**config.mk**
```make
export PLATFORM = asap7
export DESIGN_NAME = execute_stage
export DESIGN_NICKNAME = d
export VERILOG_FILES = /design/src/rtl/rv32_pkg.sv /design/src/rtl/execute_stage_alu.sv /design/src/rtl/execute_stage.sv
export SDC_FILE = /design/constraint.sdc
export NUM_CORES = 1
export LEC_CHECK = 0
export ABC_AREA = 1
export BUFFER_PORTS_ARGS = -buffer_cell BUFx2_ASAP7_75t_R
export CAP_MARGIN = 0
export CELL_PAD_IN_SITES_DETAIL_PLACEMENT = 1
export CELL_PAD_IN_SITES_GLOBAL_PLACEMENT = 1
export CORE_UTILIZATION = 45
export CORNER = TC
export DETAILED_ROUTE_END_ITERATION = 8
export PLACE_DENSITY_LB_ADDON = 0.15
export SETUP_SLACK_MARGIN = 50.0
export SLEW_MARGIN = 10
export SYNTH_ARGS = -nofsm -noshare
export SYNTH_HDL_FRONTEND = slang
export SYNTH_SLANG_ARGS = --single-unit
export TNS_END_PERCENT = 50
```
**constraint.sdc**
```tcl
# times in ps, capacitances in fF
create_clock -name clk -period 1060 [get_ports clk]
set_clock_uncertainty 20 [all_clocks]
set_input_delay 106 -clock clk [delete_from_list [all_inputs] [get_ports clk]]
set_output_delay 106 -clock clk [all_outputs]
set_load 3 [all_outputs]
```
**src/rtl/rv32_pkg.sv**
```systemverilog
// Shared RV32I constants and the EX/MEM pipeline register payload.
package rv32_pkg;

  localparam int unsigned XLEN = 32;

  localparam logic [3:0] ALU_ADD    = 4'd0;
  localparam logic [3:0] ALU_SUB    = 4'd1;
  localparam logic [3:0] ALU_SLL    = 4'd2;
  localparam logic [3:0] ALU_SLT    = 4'd3;
  localparam logic [3:0] ALU_SLTU   = 4'd4;
  localparam logic [3:0] ALU_XOR    = 4'd5;
  localparam logic [3:0] ALU_SRL    = 4'd6;
  localparam logic [3:0] ALU_SRA    = 4'd7;
  localparam logic [3:0] ALU_OR     = 4'd8;
  localparam logic [3:0] ALU_AND    = 4'd9;
  localparam logic [3:0] ALU_PASS_B = 4'd10;

  localparam logic [6:0] OPC_OP    = 7'b0110011;
  localparam logic [6:0] OPC_LUI   = 7'b0110111;
  localparam logic [6:0] OPC_AUIPC = 7'b0010111;
  localparam logic [6:0] OPC_JAL   = 7'b1101111;
  localparam logic [6:0] OPC_STORE = 7'b0100011;

  typedef struct packed {
    logic            valid;
    logic            load;
    logic            store;
    logic            reg_write;
    logic            next_sel;
    logic            branch_result;
    logic [1:0]      mem_to_reg;
    logic [4:0]      rd;
    logic [XLEN-1:0] alu_result;
    logic [XLEN-1:0] store_data;
    logic [XLEN-1:0] pre_address;
    logic [XLEN-1:0] instruction;
  } ex_mem_t;

endpackage

```
**src/rtl/execute_stage_alu.sv**
```systemverilog
// Combinational RV32I ALU; unused op codes yield zero.
module alu
  import rv32_pkg::*;
(
  input  logic [XLEN-1:0] a,
  input  logic [XLEN-1:0] b,
  input  logic [3:0]      op,
  output logic [XLEN-1:0] y
);

  logic [4:0] shamt;

  always_comb begin
    y     = '0;
    shamt = b[4:0];
    case (op)
      ALU_ADD:    y = a + b;
      ALU_SUB:    y = a - b;
      ALU_SLL:    y = a << shamt;
      ALU_SLT:    y = {{(XLEN-1){1'b0}}, ($signed(a) < $signed(b))};
      ALU_SLTU:   y = {{(XLEN-1){1'b0}}, (a < b)};
      ALU_XOR:    y = a ^ b;
      ALU_SRL:    y = a >> shamt;
      ALU_SRA:    y = XLEN'($signed(a) >>> shamt);
      ALU_OR:     y = a | b;
      ALU_AND:    y = a & b;
      ALU_PASS_B: y = b;
      default:    y = '0;
    endcase
  end

endmodule

```
**src/rtl/execute_stage.sv**
```systemverilog
// RV32I execute stage: operand forwarding, ALU, load-use detection and EX/MEM register.
module execute_stage
  import rv32_pkg::*;
(
  input  logic            clk,
  input  logic            rst_n,
  input  logic            valid_in,
  input  logic            load_in,
  input  logic            store_in,
  input  logic            next_sel_in,
  input  logic            branch_result_in,
  input  logic            reg_write_in,
  input  logic [1:0]      mem_to_reg_in,
  input  logic [3:0]      alu_control_in,
  input  logic [4:0]      rs1_in,
  input  logic [4:0]      rs2_in,
  input  logic [XLEN-1:0] opa_in,
  input  logic [XLEN-1:0] opb_in,
  input  logic [XLEN-1:0] opb_data_in,
  input  logic [XLEN-1:0] pre_address_in,
  input  logic [XLEN-1:0] instruction_in,
  input  logic            wb_reg_write,
  input  logic [4:0]      wb_rd,
  input  logic [XLEN-1:0] wb_data,
  input  logic            mem_stall,
  input  logic            flush,
  output logic            stall_req,
  output logic            ex_valid,
  output logic            ex_load,
  output logic            ex_store,
  output logic            ex_reg_write,
  output logic            ex_next_sel,
  output logic            ex_branch_result,
  output logic [1:0]      ex_mem_to_reg,
  output logic [4:0]      ex_rd,
  output logic [XLEN-1:0] ex_alu_result,
  output logic [XLEN-1:0] ex_store_data,
  output logic [XLEN-1:0] ex_pre_address,
  output logic [XLEN-1:0] ex_instruction
);

  ex_mem_t         ex_q, ex_d, cap;
  logic [6:0]      opcode;
  logic            use_rs1, use_rs2_opb, use_rs2;
  logic            ex_fwd_ok, load_use;
  logic [XLEN-1:0] alu_a, alu_b, store_val, alu_y;

  // EX/MEM beats MEM/WB; x0 never forwards.
  function automatic logic [XLEN-1:0] fwd(
    input logic [4:0]      r,
    input logic [XLEN-1:0] v,
    input logic            ex_ok,
    input logic [4:0]      ex_r,
    input logic [XLEN-1:0] ex_v,
    input logic            wb_ok,
    input logic [4:0]      wb_r,
    input logic [XLEN-1:0] wb_v
  );
    if (r == 5'd0)                  return v;
    else if (ex_ok && ex_r == r)    return ex_v;
    else if (wb_ok && wb_r == r)    return wb_v;
    else                            return v;
  endfunction

  always_comb begin
    opcode      = instruction_in[6:0];
    use_rs1     = !(opcode == OPC_LUI || opcode == OPC_AUIPC || opcode == OPC_JAL);
    use_rs2_opb = (opcode == OPC_OP);
    use_rs2     = use_rs2_opb || (opcode == OPC_STORE);
    ex_fwd_ok   = ex_q.valid && ex_q.reg_write && !ex_q.load;

    alu_a     = use_rs1 ? fwd(rs1_in, opa_in, ex_fwd_ok, ex_q.rd, ex_q.alu_result,
                              wb_reg_write, wb_rd, wb_data) : opa_in;
    alu_b     = use_rs2_opb ? fwd(rs2_in, opb_in, ex_fwd_ok, ex_q.rd, ex_q.alu_result,
                                  wb_reg_write, wb_rd, wb_data) : opb_in;
    store_val = fwd(rs2_in, opb_data_in, ex_fwd_ok, ex_q.rd, ex_q.alu_result,
                    wb_reg_write, wb_rd, wb_data);

    load_use  = ex_q.valid && ex_q.load && (ex_q.rd != 5'd0) &&
                ((use_rs1 && ex_q.rd == rs1_in) || (use_rs2 && ex_q.rd == rs2_in));
    stall_req = valid_in && load_use && !mem_stall;
  end

  alu u_alu (
    .a  (alu_a),
    .b  (alu_b),
    .op (alu_control_in),
    .y  (alu_y)
  );

  // Next EX/MEM contents: hold on mem_stall, else capture with kill on flush/bubble.
  always_comb begin
    cap.valid         = valid_in;
    cap.load          = load_in;
    cap.store         = store_in;
    cap.reg_write     = reg_write_in;
    cap.next_sel      = next_sel_in;
    cap.branch_result = branch_result_in;
    cap.mem_to_reg    = mem_to_reg_in;
    cap.rd            = instruction_in[11:7];
    cap.alu_result    = alu_y;
    cap.store_data    = store_val;
    cap.pre_address   = pre_address_in;
    cap.instruction   = instruction_in;
    if (flush || stall_req || !valid_in) begin
      cap.valid     = 1'b0;
      cap.load      = 1'b0;
      cap.store     = 1'b0;
      cap.reg_write = 1'b0;
    end
    ex_d = mem_stall ? ex_q : cap;
  end

  always_ff @(posedge clk or negedge rst_n) begin
    if (!rst_n) ex_q <= '0;
    else        ex_q <= ex_d;
  end

  assign ex_valid         = ex_q.valid;
  assign ex_load          = ex_q.load;
  assign ex_store         = ex_q.store;
  assign ex_reg_write     = ex_q.reg_write;
  assign ex_next_sel      = ex_q.next_sel;
  assign ex_branch_result = ex_q.branch_result;
  assign ex_mem_to_reg    = ex_q.mem_to_reg;
  assign ex_rd            = ex_q.rd;
  assign ex_alu_result    = ex_q.alu_result;
  assign ex_store_data    = ex_q.store_data;
  assign ex_pre_address   = ex_q.pre_address;
  assign ex_instruction   = ex_q.instruction;

endmodule

```
==> summary.txt <==
Clocking
  • Root buffer cell: BUFx8
  • CTS tree: built
  • H-tree depth: 4
  • Post-CTS Hold Buffers: 0
  • Worst-Skew Late Latency: 85 ps
  • Post-CTS Setup Repair Bufs: 0
  • Clk sinks: 136
  • Post-CTS Resized: 0
  • CTS buffer count: 17
  • Worst-path clk slew: 14 ps
  • Max clock buf depth: 2

Timing
  • Final worst slack: 217 ps
  • Slew Viols, Final: 0
  • Worst Tran Pin Value: 308 ps
  • RSZ-0062 raised after global routing: no
  • Final setup viols: 0
  • Total negative slack: 0 ps
  • Final hold vios: 0
  • Fmax: 1.19 GHz
  • Period utilization: 79.5%
  • Max transition margin: 3.66%
  • Post-layout min period: 843 ps

Synthesis
  • Synth unique cells: 49
  • Syn Area/Cell: 0.108 um2
  • Synthesis Warnings: 1
  • Dominant cells by area after synthesis: DFFASRHQNx1, AOI21x1, OAI21x1
  • Synth async-reset ratio: 100%
  • Top cell type's share of synthesized area: 15.3%
  • FF+latch count, synth: 136
  • Synthesized area: 338 um2
  • Cell count after synthesis: 3130
  • Post-synth top area cell: DFFASRHQNx1
  • Top_reg_cell synth: DFFASRHQNx1
  • Sequential share of the synthesized area: 15.3%

Routing
  • WL final: 13.1 mm
  • Vias: 31100
  • DR vias/cell: 8.21
  • Detail Route Antenna Nets: 0
  • DRT iter0 DRCs: 497
  • Residual DRC: 0
  • Drt pass-1 iters: 4
  • WL/cell: 3.45 um

Placed design
  • Detailed placement HPWL: 10.7 mm
  • Routability cong.: 0.709
  • Pre-CTS setup slack: 151 ps
  • I/O Buffers: 365

Power and ir drop
  • Leak: 269 nW
  • Max VDD drop: 1390 uV
  • P per Cell Area: 2030 nW/um2

Finish
  • Final nets: 3743
  • Diode count: 0
  • Area Growth Syn to Fin: 11.1%
  • Layout cell share with drive strength beyond 1: 23.1%

Floorplanning
  • Core area: 745 um2
  • Io pins: 366
  • Die height: 29.4 um
  • FP Rows: 101
  • Initial Util: 45.3%
  • Die span in x: 29.4 um
  • Die area: 864 um2

Worst setup path
  • Worst EP required: 1094 ps
  • Critical path endpoint category: register
  • RR Endpoint: ex_alu_result[26]
  • Critical path arrival: 876 ps
  • Cell count of the worst reg-to-reg path: 17
  • Critical Path Fanout Max: 42
  • Kind of critical path: in2reg
  • Startpoint Class: input pin
  • RR Startpoint: ex_rd[2]
  • R2r setup slk: 218 ps

Run status
  • Status: finished clean

Global routing
  • First-pass GRT wire length: 18.3 mm
  • GRT Util Overall: 17.7%
  • Total gr overflow: 0
  • Largest net degree at the start of global routing: 130
  • Vias in the first global route: 27900

Job
  • Max Cap Violations: 0

Worst hold path
  • Worst min path class: in2async
==> critical path: stages <==
cell,delay (ps)
BUFx2,22
INVx1,14
NAND2x1,14
OR4x2,73
NAND2x2,53
INVx1,49
NOR2x1,18
INVx1,15
OAI21x1,73
INVx4,105
BUFx3,74
OAI21x1,31
AOI21x1,21
NAND2x1,30
NAND2x1,32
AOI211x1,26
NAND3x1,26
NOR2x1,18
AOI21x1,13
==> cell usage after synthesis, types with 27 or more instances <==
library cell  number
NAND2x1          371
XOR2x2            58
BUFx3             34
BUFx2             97
NOR2x1           422
INVx1            424
NAND3x1           40
OR3x1             28
AND2x2           109
AO221x1           35
AO21x1           240
OA21x2            92
DFFASRHQNx1      136
INVx2             27
AOI21x1          391
AND3x1            37
OAI21x1          381
==> kinds of logic (layout without fill, tap and decap cells) <==
kind of cell	Yosys count	in the layout	synth area share (%)
other	1	136	0.0130
and+or+nand+nor	1109	1109	31.2
xor gates and xnor gates	79	79	3.75
adders and majority gates	9	9	0.393
AOI/OAI and AO/OA	1184	1184	39.3
buffers and inverters	612	877	10.1
DFF	136	136	15.3
==> routing by layer <==
| layer | track usage (%) | wire [um] |
|---|---|---|
| M6 | 0 | 4 |
| M2 | 38.8 | 4580 |
| M4 | 6.93 | 1710 |
| M3 | 36.3 | 6290 |
| M7 | 0 | 0 |
| M5 | 4.25 | 472 |
==> area by class of cell <==
class / instances / area, um2
well taps: 253 / 7.38
multi-input cells: 2381 / 252
clock inverters: 14 / 2.65
fillers: 5790 / 370
clock buffers: 18 / 5.51
repair buffers: 391 / 29.9
flip-flops and latches: 136 / 51.6
tie cells: 136 / 5.95
inverters: 454 / 20.4
==> cells in the final DEF, fill, tap and decap left out, types with 21 or more instances in the layout <==
cell,synthesis,final
AND2x2,109,109
AND3x1,37,37
AO21x1,240,240
AO221x1,35,35
AOI21x1,391,391
BUFx2,97,363
DFFASRHQNx1,136,136
INVx1,424,423
INVx2,27,26
NAND2x1,371,371
NAND2x2,22,22
NAND3x1,40,40
NOR2x1,422,422
NOR3x1,25,25
OA21x2,92,92
OAI21x1,381,381
OR3x1,28,28
TIEHIx1,1,136
XNOR2x2,21,21
XOR2x2,58,58
==> where the power goes <==
group | internal [W] | switching (W) | leakage (nW)
sequential | 0.000141 | 0.0000146 | 24.0
combinational | 0.000135 | 0.000259 | 235
clock | 0.000120 | 0.0000913 | 10.8
==> metrics by stage <==
step | utilization (%) | cells | cell area (um2) | total power, W | hold WS (ps)
after detailed placement | 49.2 | 3750 | 367 | 0.000545 | 51.3
after global routing | 50.3 | 3783 | 375 | 0.000781 | 14.9
after global placement | 49.2 | 3750 | 367 | 0.000541 | 50.3
after floorplan | - | 3265 | 344 | 0.000456 | 49.2
final | 50.3 | 3783 | 375 | 0.000761 | 10.7
after CTS | 50.3 | 3782 | 375 | 0.000756 | 10.7
==> worst max path at each step <==
stage / from / endpoint / slack (ps) / depth (start not counted)
floorplan: rs2_in[1] / ex_alu_result[26] / 417 / 23
global placement: rs2_in[3] / ex_alu_result[26] / 160 / 21
detailed placement: rs2_in[3] / ex_alu_result[26] / 151 / 21
CTS: ex_rd[2] / ex_alu_result[26] / 223 / 17
global route: ex_rd[2] / ex_alu_result[26] / 197 / 17
finish: rs2_in[3] / ex_alu_result[12] / 217 / 19
Power figures use the tool's default switching activity.
